**src/rtl/fpro_mmio_arbiter.sv**
```systemverilog
// Two-master round-robin arbiter in front of the FPro MMIO bus.
// Each granted request becomes one registered strobe cycle (ISSUE)
// followed by one ready cycle (RESP) back to the winning master.
//
// state | meaning
// IDLE  | sample requests, pick a winner, latch its fields
// ISSUE | single-cycle strobe on the MMIO bus, capture read data
// RESP  | single-cycle ready pulse to the granted master
module fpro_mmio_arbiter #(
  parameter int ADDR_W = 21,
  parameter int DATA_W = 32
) (
  input  logic              clk,
  input  logic              reset,
  input  logic              m0_cs,
  input  logic              m0_wr,
  input  logic              m0_rd,
  input  logic [ADDR_W-1:0] m0_addr,
  input  logic [DATA_W-1:0] m0_wr_data,
  output logic [DATA_W-1:0] m0_rd_data,
  output logic              m0_ready,
  input  logic              m1_cs,
  input  logic              m1_wr,
  input  logic              m1_rd,
  input  logic [ADDR_W-1:0] m1_addr,
  input  logic [DATA_W-1:0] m1_wr_data,
  output logic [DATA_W-1:0] m1_rd_data,
  output logic              m1_ready,
  output logic              mmio_cs,
  output logic              mmio_wr,
  output logic              mmio_rd,
  output logic [ADDR_W-1:0] mmio_addr,
  output logic [DATA_W-1:0] mmio_wr_data,
  input  logic [DATA_W-1:0] mmio_rd_data
);

  typedef enum logic [1:0] {IDLE, ISSUE, RESP} state_t;

  state_t            state, state_next;
  logic              gnt_id;
  logic              op_wr;
  logic              last_grant;
  logic [ADDR_W-1:0] addr_reg;
  logic [DATA_W-1:0] wr_data_reg;
  logic [DATA_W-1:0] rd_reg;

  logic req0, req1;
  logic grant_en, grant_sel;

  // A request needs cs plus at least one qualifier; wr wins over rd.
  assign req0 = m0_cs & (m0_wr | m0_rd);
  assign req1 = m1_cs & (m1_wr | m1_rd);

  // State register.
  always_ff @(posedge clk) begin
    if (reset) state <= IDLE;
    else       state <= state_next;
  end

  // Next-state, grant decision and bus/ready decode from the state register.
  always_comb begin
    state_next = state;
    grant_en   = 1'b0;
    grant_sel  = 1'b0;
    mmio_cs    = 1'b0;
    mmio_wr    = 1'b0;
    mmio_rd    = 1'b0;
    m0_ready   = 1'b0;
    m1_ready   = 1'b0;
    case (state)
      IDLE: begin
        grant_en  = req0 | req1;
        grant_sel = (req0 & req1) ? ~last_grant : req1;
        if (grant_en) state_next = ISSUE;
      end
      ISSUE: begin
        mmio_cs    = 1'b1;
        mmio_wr    = op_wr;
        mmio_rd    = ~op_wr;
        state_next = RESP;
      end
      RESP: begin
        m0_ready   = ~gnt_id;
        m1_ready   = gnt_id;
        state_next = IDLE;
      end
      default: state_next = IDLE;
    endcase
  end

  // Latch the winner's request in IDLE and capture read data in ISSUE.
  always_ff @(posedge clk) begin
    if (reset) begin
      gnt_id      <= 1'b0;
      op_wr       <= 1'b0;
      last_grant  <= 1'b1;
      addr_reg    <= '0;
      wr_data_reg <= '0;
      rd_reg      <= '0;
    end else begin
      if (grant_en) begin
        gnt_id      <= grant_sel;
        last_grant  <= grant_sel;
        op_wr       <= grant_sel ? m1_wr : m0_wr;
        addr_reg    <= grant_sel ? m1_addr : m0_addr;
        wr_data_reg <= grant_sel ? m1_wr_data : m0_wr_data;
      end
      if (state == ISSUE && !op_wr) rd_reg <= mmio_rd_data;
    end
  end

  assign mmio_addr    = addr_reg;
  assign mmio_wr_data = wr_data_reg;
  assign m0_rd_data   = rd_reg;
  assign m1_rd_data   = rd_reg;

endmodule

```
**config.mk**
```make
export PLATFORM = asap7
export DESIGN_NAME = fpro_mmio_arbiter
export DESIGN_NICKNAME = d
export VERILOG_FILES = /design/src/rtl/fpro_mmio_arbiter.sv
export SDC_FILE = /design/constraint.sdc
export NUM_CORES = 1
export LEC_CHECK = 0
export BUFFER_PORTS_ARGS = -buffer_cell BUFx4_ASAP7_75t_R
export CAP_MARGIN = 30
export CORE_MARGIN = 2
export CORE_UTILIZATION = 48
export CORNER = WC
export DETAILED_ROUTE_END_ITERATION = 8
export PLACE_DENSITY = 0.86
export SYNTH_ARGS = -nofsm -noshare
export SYNTH_HDL_FRONTEND = slang
export SYNTH_SLANG_ARGS = --single-unit
export TNS_END_PERCENT = 50
```
**constraint.sdc**
```tcl
# times in ps, capacitances in fF
create_clock -name clk -period 455 [get_ports clk]
set_clock_uncertainty 20 [all_clocks]
set_input_delay 91 -clock clk [delete_from_list [all_inputs] [get_ports clk]]
set_output_delay 91 -clock clk [all_outputs]
set_load 10 [all_outputs]
```
# Word level (Yosys, flattened, before mapping)

Cells that the tools add are included.

Eq/ne operators: 3
Mux-type cells: 13
Bitwise gates (word level): 9
Reduce and logical (&&, ||, !) cells: 3

Operators by type and width:

| operator           | number |
|---|---|
| $mux 32            | 1 |
| $mux 21            | 1 |
| $mux 1             | 9 |
| $pmux 2 s2         | 1 |
| $and 1x1->1        | 3 |
| $not 1->1          | 3 |
| $or 1x1->1         | 3 |
| $eq 2x1->1 const B | 1 |
| $eq 2x2->1 const B | 1 |
| $logic_not 2->1    | 1 |
| $mux 2             | 1 |
| $ne 2x2->1 const B | 1 |
| $logic_and 1x1->1  | 1 |
| $logic_not 1->1    | 1 |

Register bits after elaboration: 90
Input bits: 146
Logic and storage cells: 35

# Depth between registers and ports, before layout

Gate-level depths: netlist of the first run.

Depth after elaboration: 6
Depth in mapped cells: 6

# Worst setup path after synthesis of the first run

OpenSTA, ideal clock, no wires.

Path kind: register to register
Start point: register state[1]
End point: register rd_reg[22], in the netlist m0_rd_data[22]
Arrival: 365.8 ps
Required time: 407.7 ps
Path slack: 41.9 ps
Cell stages (with the launch flop): 7
Buffers on the path: 2
Clock period less this slack: 413.1 ps
Path through: DFFHQNx1 > INVx2 > OR3x2 > INVx2 > BUFx3 > OA211x2 > BUFx3

Longest elaborated chain between the ends: 2

RTL lines:

| what                   | line | source |
|---|---|---|
| from (decl)            | 39   | `state_t state, state_next;` |
| from (signal assigned) | 57   | `else state <= state_next;` |
| $eq 2x1->1             | 108  | `if (state == ISSUE && !op_wr) rd_reg <= mmio_rd_data;` |
| $logic_and 1x1->1      | 108  |  |
| to (signal assigned)   | 108  |  |
| to (decl)              | 45   | `logic [DATA_W-1:0] rd_reg;` |

Every way passes these cells.
A chain may end at the register's enable or synchronous reset.

# Worst setup path after layout of the first run

Start point: register state[0]
End point: output m0_ready

Longest elaborated chain between the ends: 2

RTL lines:

| what       | line | source |
|---|---|---|
| $eq 2x2->1 | 70   | `case (state)` |
| $mux 1     | 70   |  |
| to (decl)  | 21   | `output logic m0_ready,` |

Every way passes these cells.

==> impl_metrics.csv, run 1 <==
group,metric,value,unit
grt,grt_max_degree,44,
worst_setup_path,path_max_fanout,4,
grt,overflow,0,
power_and_ir_drop,switching_share,0.369,
grt,grt_pass1_vias,5701,
sta,finalCritPeriodShare,0.959,
routing,vias,6100,
layout,area_delta_synth_final,36.6,%
layout,drive_above_1_share,0.588,
worst_hold_path,hold_start,"reset",
floorplan,coreArea,139,sq um
placed_design,dp_hpwl,1710,um
sta,setup_ws,18.8,ps
synth,synth_nets,699,
synth,ys_top_cells_by_count,"INVx1 (91), DFFHQNx1 (90), BUFx2 (86)",
outcome,outcome,"finished clean",
synth,syn_inst,553,
power_and_ir_drop,netSwitchingPower,227,uW
routing,drt-total-wl,2160,um
layout,instances_no_fill,826,
sta,finalSetupViolCount,0,
synth,yosys_warnings,1,
routing,dr.pass1.iters,4,
worst_setup_path,endpoint_kind,"output pin",
synth,synth_area,69.2,sq um
floorplan,io_pins,268,
clock_network,htree_num_levels,3,
sta,hold_ws,24.7,ps
power_and_ir_drop,p_seq_frac,0.356,
routing,ant_nets,0,
power_and_ir_drop,peakVddDrop,2790,uV
placed_design,place_inst,806,
routing,first_iter_violations,248,
routing,route.m3.wl,869,um
synth,syn_avg_cell_area,0.125,sq um
worst_setup_path,r2r_end,"mmio_wr_data[0]",
sta,hold_viol_final,0,
worst_setup_path,r2r_cells,6,
power_and_ir_drop,power_density,6520,nW/um^2
routing,via_per_inst,7.38,
clock_network,cts_tree,"done",
synth,synth_seq_cells,90,
synth,synth_top_area_share,0.379,
routing,post-route-drc-count,0,
worst_setup_path,start_kind,"flip-flop",
routing,wl_m2,713,um
worst_setup_path,r2r_slack,34,ps
clock_network,cts.clk_slew.worst_paths,38,ps
floorplan,dieWidth,16.0,um
synth,ys.flop_type,"DFFHQNx1",
sta,finalMaxSlewViolations,0,
synth,synth_top_area_cell,"DFFHQNx1",
worst_setup_path,max_stage_delay,98,ps
placed_design,place_congestion,0.578,
clock_network,clk-insertion-delay-late,95,ps
grt,track_usage,0.0989,
routing,wl_m4,387,um
layout,antenna_cells,0,
power_and_ir_drop,comb_power_share,0.427,
worst_setup_path,startpoint,"state[0]",
sta,relSlewSlack,0.505,
worst_hold_path,min_to,"state[0]",
sta,rsz0062_at_grt,"no",
sta,period_needed,436,ps
worst_hold_path,min_path_cells,3,
worst_setup_path,worst-endpoint-arrival,325,ps
floorplan,fp-row-count,43,
power_and_ir_drop,p_leak,1.39,uW
routing,top_layer_used,"M5",
layout,nets,881,
floorplan,die_y,16.0,um
synth,synth.area.top_cells,"DFFHQNx1 (38%), AO221x2 (11%), BUFx2 (9.1%)",
clock_network,numCtsBuffers,9,
sta,tightestPinTransition,158,ps
power_and_ir_drop,power_frac_clock,0.217,
layout,final_util,0.682,
placed_design,port_buffers,267,
worst_setup_path,cp_slowest_cell,"DFFHQNx1",
power_and_ir_drop,intPower,388,uW
clock_network,clock_path_buffers,2,
worst_setup_path,crit_type,"flip-flop to output pin",
routing,wl_per_cell,2.61,um
synth,synth_cell_types,26,
clock_network,cts.sinks,90,
grt,grt_pass1_wl,3230,um
worst_setup_path,cp_cell_sequence,"BUFx2 > AND3x1 > BUFx4",
floorplan,start_util,0.499,
floorplan,die-area,256,sq um
synth,yosysMostFrequentCell,"INVx1",
worst_setup_path,worstPathRequired,344,ps
clock_network,cts-root-buf,"BUFx4",
placed_design,pre_cts_ws,17.0,ps
synth,async_flop_share,0,
sta,setup_tns,0,ps
worst_hold_path,hold_class,"input port to flip-flop",
worst_setup_path,r2r_start,"state[0]",
sta,fmax,2290,MHz
flow_run,drv_cap,0,
synth,synth-seq-area-share,0.379,
==> worst max-delay path, delay by kind of cell (launching register included) <==
kind,cells,cell delay [ps]
flops,1,98
buf+inv,2,94
simple gates,1,37
==> power groups by stage <==
stage               Clock, uW  Combinational, uW  Sequential (uW)
global placement            0                260              227
floorplan                   0                196              227
detailed placement          0                263              227
global route              140                271              220
CTS                       134                264              219
finish                    134                263              219
==> routing by layer <==
| layer | up-vias | global-route usage |
|---|---|---|
| M1 | 2318 | - |
| M2 | 3092 | 0.193 |
| M3 | 539 | 0.164 |
| M4 | 151 | 0.0830 |
| M5 | 0 | 0.0537 |
| M6 | 0 | 0 |
| M7 | - | 0 |
==> stage by stage <==
stage	cell area [sq um]	power, uW
final	94.5	616
after global routing	94.5	631
after CTS	94.5	618
after detailed placement	92.0	490
after global placement	92.0	488
after floorplan	69.2	423
==> how the worst max path moves through the flow <==
stage                  endpoint  slack [ps]  cells after the start
2_1_floorplan    m0_rd_data[22]          42                      6
3_3_place_gp   mmio_wr_data[10]          24                      6
3_5_place_dp    mmio_wr_data[0]          17                      6
4_1_cts                 mmio_rd           8                      4
5_1_grt                 mmio_rd           3                      4
6_report               m0_ready          19                      3
==> cell families (layout without fill, tap and decap cells) <==
group	Yosys count	in the layout	share of synthesized area
flops	90	90	0.379
simple gates	153	153	0.229
compound gates	94	94	0.193
buf+inv	216	403	0.199
==> registers in the layout (all words and copies together), names as in the netlist <==
register and cells:
last_grant 1, m0_rd_data 32, gnt_id 1, op_wr 1, state 2, mmio_wr_data 32, mmio_addr 21
==> timing repair <==
| item | 4_1_cts | 5_1_grt |
|---|---|---|
| setup buffers | 3 | 0 |
| resized for setup | 0 | 2 |
| setup endpoints to repair | 3 | 3 |
| hold buffers | 1 | 0 |
| cloned | 0 | 0 |
| hold endpoints to repair | 1 | 0 |
| pin swaps | 0 | 0 |
==> layout make-up <==
type | count | area, sq um
sequential | 90 | 26.2
tap | 86 | 2.51
clock buffer | 15 | 2.14
multi-input combinational | 247 | 29.2
fill | 718 | 44.0
inverter | 93 | 4.14
clock inverter | 1 | 0.0729
timing repair buffer | 294 | 30.2
==> layout by cell type (no fill, tap or decap), types with 3 or more instances in the layout <==
| master | instances |
|---|---|
| AND2x2 | 3 |
| AND3x1 | 4 |
| AND4x1 | 54 |
| AND5x1 | 53 |
| AO221x1 | 4 |
| AO221x2 | 49 |
| BUFx10 | 6 |
| BUFx2 | 7 |
| BUFx3 | 7 |
| BUFx4 | 275 |
| BUFx6f | 11 |
| DFFHQNx1 | 90 |
| INVx1 | 90 |
| OA211x2 | 32 |
| OR2x2 | 32 |
Power figures use the tool's default switching activity.
==> run 2, diff against run 1 <==
--- a/config.mk
+++ b/config.mk
@@ -15,4 +15,3 @@
 export SYNTH_ARGS = -nofsm -noshare
 export SYNTH_HDL_FRONTEND = slang
 export SYNTH_SLANG_ARGS = --single-unit
-export TNS_END_PERCENT = 50
==> constraint.sdc (replaced) <==
# times in ps, capacitances in fF
create_clock -name clk -period 450 [get_ports clk]
set_clock_uncertainty 20 [all_clocks]
set_input_delay 90 -clock clk [delete_from_list [all_inputs] [get_ports clk]]
set_output_delay 90 -clock clk [all_outputs]
set_load 10 [all_outputs]
==> impl_metrics.csv, run 2 (same netlist as run 1, synthesis figures left out) <==
group,metric,value,unit
placed_design,place_congestion,0.580,
grt,grt_pass1_wl,3270,um
clock_network,numCtsBuffers,9,
floorplan,io_pins,268,
floorplan,die-area,256,sq um
layout,layout_common_cells,"BUFx4 (271), DFFHQNx1 (90), INVx1 (89)",
worst_setup_path,worstPathRequired,504,ps
floorplan,coreArea,139,sq um
sta,rsz0062_at_grt,"yes",
worst_setup_path,crit_buf_inv,3,
routing,dr.pass1.iters,4,
power_and_ir_drop,p_leak,1.38,uW
clock_network,cts-root-buf,"BUFx4",
worst_setup_path,max_stage_delay,88,ps
placed_design,port_buffers,267,
floorplan,dieWidth,16.0,um
layout,fillerInstances,675,
worst_hold_path,hold_class,"input port to flip-flop",
worst_setup_path,start_kind,"flip-flop",
sta,fmax,2260,MHz
worst_setup_path,r2r_end,"mmio_wr_data[25]",
sta,finalSetupViolCount,0,
clock_network,clk-insertion-delay-late,94,ps
clock_network,cts_tree,"done",
worst_setup_path,critical_path.top_delay_family,"buffers and inverters",
layout,area_delta_synth_final,36.2,%
grt,overflow,0,
floorplan,die_y,16.0,um
layout,seq_area,26.2,sq um
power_and_ir_drop,fin_total_pwr,597,uW
worst_setup_path,endpoint_kind,"flip-flop",
floorplan,fp-row-count,43,
worst_setup_path,path_max_fanout,39,
worst_setup_path,r2r_start,"state[0]",
clock_network,htree_num_levels,3,
routing,vias,6187,
worst_setup_path,cp_slowest_cell,"DFFHQNx1",
clock_network,clock_path_buffers,2,
flow_run,drv_cap,0,
clock_network,cts.sinks,90,
layout,nets,882,
power_and_ir_drop,peakVddDrop,2890,uV
placed_design,dp_hpwl,1710,um
routing,drt-total-wl,2170,um
worst_setup_path,startpoint,"state[0]",
sta,finalMaxSlewViolations,0,
sta,hold_viol_final,0,
worst_setup_path,cp-endpoint,"mmio_wr_data[25]",
sta,tightestPinTransition,114,ps
grt,grt_max_degree,54,
worst_setup_path,cp_cell_sequence,"BUFx3 > BUFx6f > NAND2x1 > AO211x2 > BUFx6f > AND5x1 > AO221x2",
clock_network,cts.clk_slew.worst_paths,39,ps
worst_setup_path,cp_common_cell,"BUFx6f",
floorplan,start_util,0.499,
routing,first_iter_violations,236,
routing,wl_per_cell,2.63,um
worst_setup_path,crit_type,"flip-flop to flip-flop",
sta,relSlewSlack,0.644,
worst_setup_path,r2r_cells,7,
grt,track_usage,0.0997,
layout,multiInputGateArea,29.2,sq um
outcome,outcome,"finished clean",
routing,via_per_inst,7.48,
routing,post-route-drc-count,0,
routing,ant_nets,0,
worst_setup_path,path_depth,7,
power_and_ir_drop,power_density,6330,nW/um^2
layout,final_common_cell,"BUFx4",
layout,antenna_cells,0,
grt,grt_pass1_vias,5771,
layout,drive_above_1_share,0.590,
worst_setup_path,r2r_slack,7,ps
worst_setup_path,worst-endpoint-arrival,497,ps
sta,finalCritPeriodShare,0.984,
sta,hold_ws,23.7,ps
sta,period_needed,443,ps
-- run 2: cell type report --
type,instances,share of cell area
clock buffer,15,0.0167
clock inverter,1,0.000773
inverter,93,0.0441
multi-input combinational,247,0.309
sequential,90,0.278
tap,86,0.0266
timing repair buffer,295,0.324
-- run 2: worst min path at each step --
stage | from | end | slack [ps] | depth (start not counted)
after global routing | reset | state[0] | 19 | 3
after detailed placement | mmio_wr_data[29] | mmio_wr_data[29] | 86 | 2
after floorplan | reset | state[0] | 65 | 1
after global placement | mmio_wr_data[29] | mmio_wr_data[29] | 85 | 2
final | reset | state[0] | 24 | 3
after CTS | reset | state[0] | 20 | 3
-- run 2: power by group --
group	switching [uW]	leakage (uW)	total (uW)	internal [uW]
Combinational	162	1.11	267	104
Clock	60.6	0.0268	108	47.5
Sequential	5.19	0.245	222	216
Total	228	1.38	597	367
-- run 2: worst reg2reg max path: stages, from the launching register on --
cell      delay (ps)
DFFHQNx1          88
BUFx3             41
BUFx6f            28
NAND2x1           28
AO211x2           48
BUFx6f            45
AND5x1            91
AO221x2           34
-- run 2: metrics by stage --
| stage | worst slack (ps) | TNS, ps | cells | utilization | cell area, sq um |
|---|---|---|---|---|---|
| floorplan | 36.9 | 0 | 553 | - | 69.2 |
| global placement | 23.3 | 0 | 804 | 0.663 | 91.8 |
| detailed placement | 13.0 | 0 | 804 | 0.663 | 91.8 |
| CTS | 1.86 | 0 | 826 | 0.678 | 94.0 |
| global route | -2.14 | -9.25 | 827 | 0.680 | 94.3 |
| finish | 7.41 | 0 | 827 | 0.680 | 94.3 |
-- run 2: what timing repair did --
item | 4_1_cts | 5_1_grt
endpoints found under the setup margin | 4 | 30
gates resized for setup | 3 | 10
endpoints found under the hold margin | 1 | 0
setup buffers | 5 | 1
hold buffers | 1 | 0
pin swaps | 1 | 0
-- run 2: routing by layer --
layer	global-route usage	wire (um)	up-vias
M5	0.0610	201	0
M3	0.165	874	549
M7	0	0	-
M6	0	0	0
M4	0.0727	353	148
M1	-	-	2320
M2	0.199	745	3170
==> run 3, diff against run 2 <==
--- a/config.mk
+++ b/config.mk
@@ -8,10 +8,10 @@
 export BUFFER_PORTS_ARGS = -buffer_cell BUFx4_ASAP7_75t_R
 export CAP_MARGIN = 30
 export CORE_MARGIN = 2
-export CORE_UTILIZATION = 48
+export CORE_UTILIZATION = 47
 export CORNER = WC
 export DETAILED_ROUTE_END_ITERATION = 8
-export PLACE_DENSITY = 0.86
+export PLACE_DENSITY = 0.85
 export SYNTH_ARGS = -nofsm -noshare
 export SYNTH_HDL_FRONTEND = slang
 export SYNTH_SLANG_ARGS = --single-unit
==> constraint.sdc (replaced) <==
# times in ps, capacitances in fF
create_clock -name clk -period 450 [get_ports clk]
set_clock_uncertainty 20 [all_clocks]
set_input_delay 67.5 -clock clk [delete_from_list [all_inputs] [get_ports clk]]
set_output_delay 67.5 -clock clk [all_outputs]
set_load 10 [all_outputs]
==> impl_metrics.csv, run 3 (same netlist as run 1, synthesis figures left out) <==
group,metric,value,unit
clock_network,cts.clk_slew.worst_paths,38,ps
worst_setup_path,endpoint_kind,"flip-flop",
worst_setup_path,worst-endpoint-arrival,491,ps
worst_hold_path,hold_start,"reset",
floorplan,die-area,260,sq um
floorplan,coreArea,143,sq um
grt,overflow,0,
layout,fillerInstances,699,
sta,setup_tns,0,ps
clock_network,cts_tree,"done",
power_and_ir_drop,p_leak,1.38,uW
power_and_ir_drop,power_density,6630,nW/um^2
placed_design,place_congestion,0.568,
layout,antenna_cells,0,
power_and_ir_drop,p_seq_frac,0.354,
sta,setup_ws,12.7,ps
sta,finalSetupViolCount,0,
worst_setup_path,worstPathRequired,503,ps
worst_setup_path,r2r_cells,6,
layout,seq_area,26.2,sq um
sta,tightestPinTransition,149,ps
routing,drt-total-wl,2140,um
worst_setup_path,r2r_slack,13,ps
power_and_ir_drop,intPower,395,uW
clock_network,cts-root-buf,"BUFx4",
grt,grt_max_degree,54,
power_and_ir_drop,comb_power_share,0.424,
layout,nets,876,
sta,fmax,2290,MHz
routing,via_per_inst,7.47,
clock_network,cts.sinks,90,
power_and_ir_drop,power_frac_clock,0.222,
flow_run,drv_cap,0,
layout,postLayoutCellArea,94.3,sq um
routing,post-route-drc-count,0,
routing,first_iter_violations,249,
clock_network,htree_num_levels,3,
power_and_ir_drop,switching_share,0.367,
sta,rsz0062_at_grt,"no",
placed_design,pre_cts_ws,27.1,ps
worst_setup_path,crit_type,"flip-flop to flip-flop",
layout,final_common_cell,"BUFx4",
worst_setup_path,start_kind,"flip-flop",
floorplan,die_y,16.1,um
worst_setup_path,r2r_end,"mmio_addr[1]",
routing,ant_nets,0,
clock_network,numCtsBuffers,9,
power_and_ir_drop,netSwitchingPower,229,uW
routing,wl_per_cell,2.61,um
layout,multiInputGateArea,29.2,sq um
grt,grt_pass1_vias,5788,
clock_network,clk-insertion-delay-late,93,ps
grt,grt_pass1_wl,3180,um
placed_design,dp_hpwl,1700,um
worst_setup_path,r2r_start,"state[1]",
sta,finalCritPeriodShare,0.972,
sta,period_needed,437,ps
layout,area_delta_synth_final,36.3,%
sta,relSlewSlack,0.533,
routing,vias,6145,
sta,finalMaxSlewViolations,0,
clock_network,clock_path_buffers,2,
power_and_ir_drop,fin_total_pwr,625,uW
layout,layout_common_cells,"BUFx4 (273), INVx1 (90), DFFHQNx1 (90)",
sta,hold_viol_final,0,
floorplan,fp-row-count,44,
floorplan,io_pins,268,
placed_design,port_buffers,267,
routing,dr.pass1.iters,4,
floorplan,start_util,0.484,
placed_design,postPlaceCellArea,91.6,sq um
floorplan,dieWidth,16.1,um
worst_setup_path,path_max_fanout,48,
power_and_ir_drop,peakVddDrop,2110,uV
worst_setup_path,cp-endpoint,"mmio_addr[1]",
grt,track_usage,0.0960,
worst_hold_path,hold_class,"input port to flip-flop",
worst_setup_path,startpoint,"state[1]",
layout,drive_above_1_share,0.585,
outcome,outcome,"finished clean",
run 3: cell types whose count changed in the layout (fill, tap and decap cells not counted), sizes merged:
cell | previous run | this run
BUF | 310 | 304
run 3: what timing repair did:
| item | in CTS | in global routing |
|---|---|---|
| gates resized for setup | 2 | 6 |
| endpoints found under the setup margin | 1 | 32 |
| setup buffers | 2 | 0 |
| endpoints found under the hold margin | 1 | 0 |
| hold buffers | 1 | 0 |
run 3: power groups by stage:
| stage | logic [uW] | clock network [uW] | registers, uW |
|---|---|---|---|
| after CTS | 265 | 140 | 222 |
| final | 265 | 139 | 222 |
| after detailed placement | 264 | 0 | 230 |
| after floorplan | 198 | 0 | 229 |
| after global placement | 261 | 0 | 230 |
| after global routing | 273 | 146 | 222 |
run 3: worst min-delay path by stage:
stage / to / slack [ps] / depth (start not counted)
detailed placement: mmio_wr_data[26] / 86 / 2
global route: state[0] / 0.8 / 3
CTS: state[0] / 5 / 3
global placement: mmio_wr_data[27] / 85 / 2
floorplan: state[0] / 43 / 1
finish: state[0] / 7 / 3
run 3: per-layer routing:
metal	GRT usage	routed length (um)	up-vias
M7	0	0	-
M6	0	0	0
M5	0.0473	168	0
M4	0.0751	370	147
M3	0.170	893	592
M2	0.184	711	3098
M1	-	-	2308
run 3: area by class of cell:
cell class / count / area share
clock inverter: 1 / 0.000773
tap: 88 / 0.0272
clock buffer: 15 / 0.0240
sequential: 90 / 0.278
inverter: 93 / 0.0442
multi-input combinational: 247 / 0.309
timing repair buffer: 289 / 0.316
run 3: per-stage QoR:
step                 util  std cells  hold WS (ps)
CTS                 0.658        823          5.42
floorplan               -        553          42.8
global placement    0.640        804          85.1
global route        0.659        823         0.799
finish              0.659        823          6.52
detailed placement  0.640        804          86.3
run 3: worst max-delay path, stage by stage (launching register included):
cell and delay [ps]:
DFFHQNx1 93, BUFx3 42, NAND2x1 32, AO21x1 49
AND2x2 51, BUFx10 47, AO221x2 61
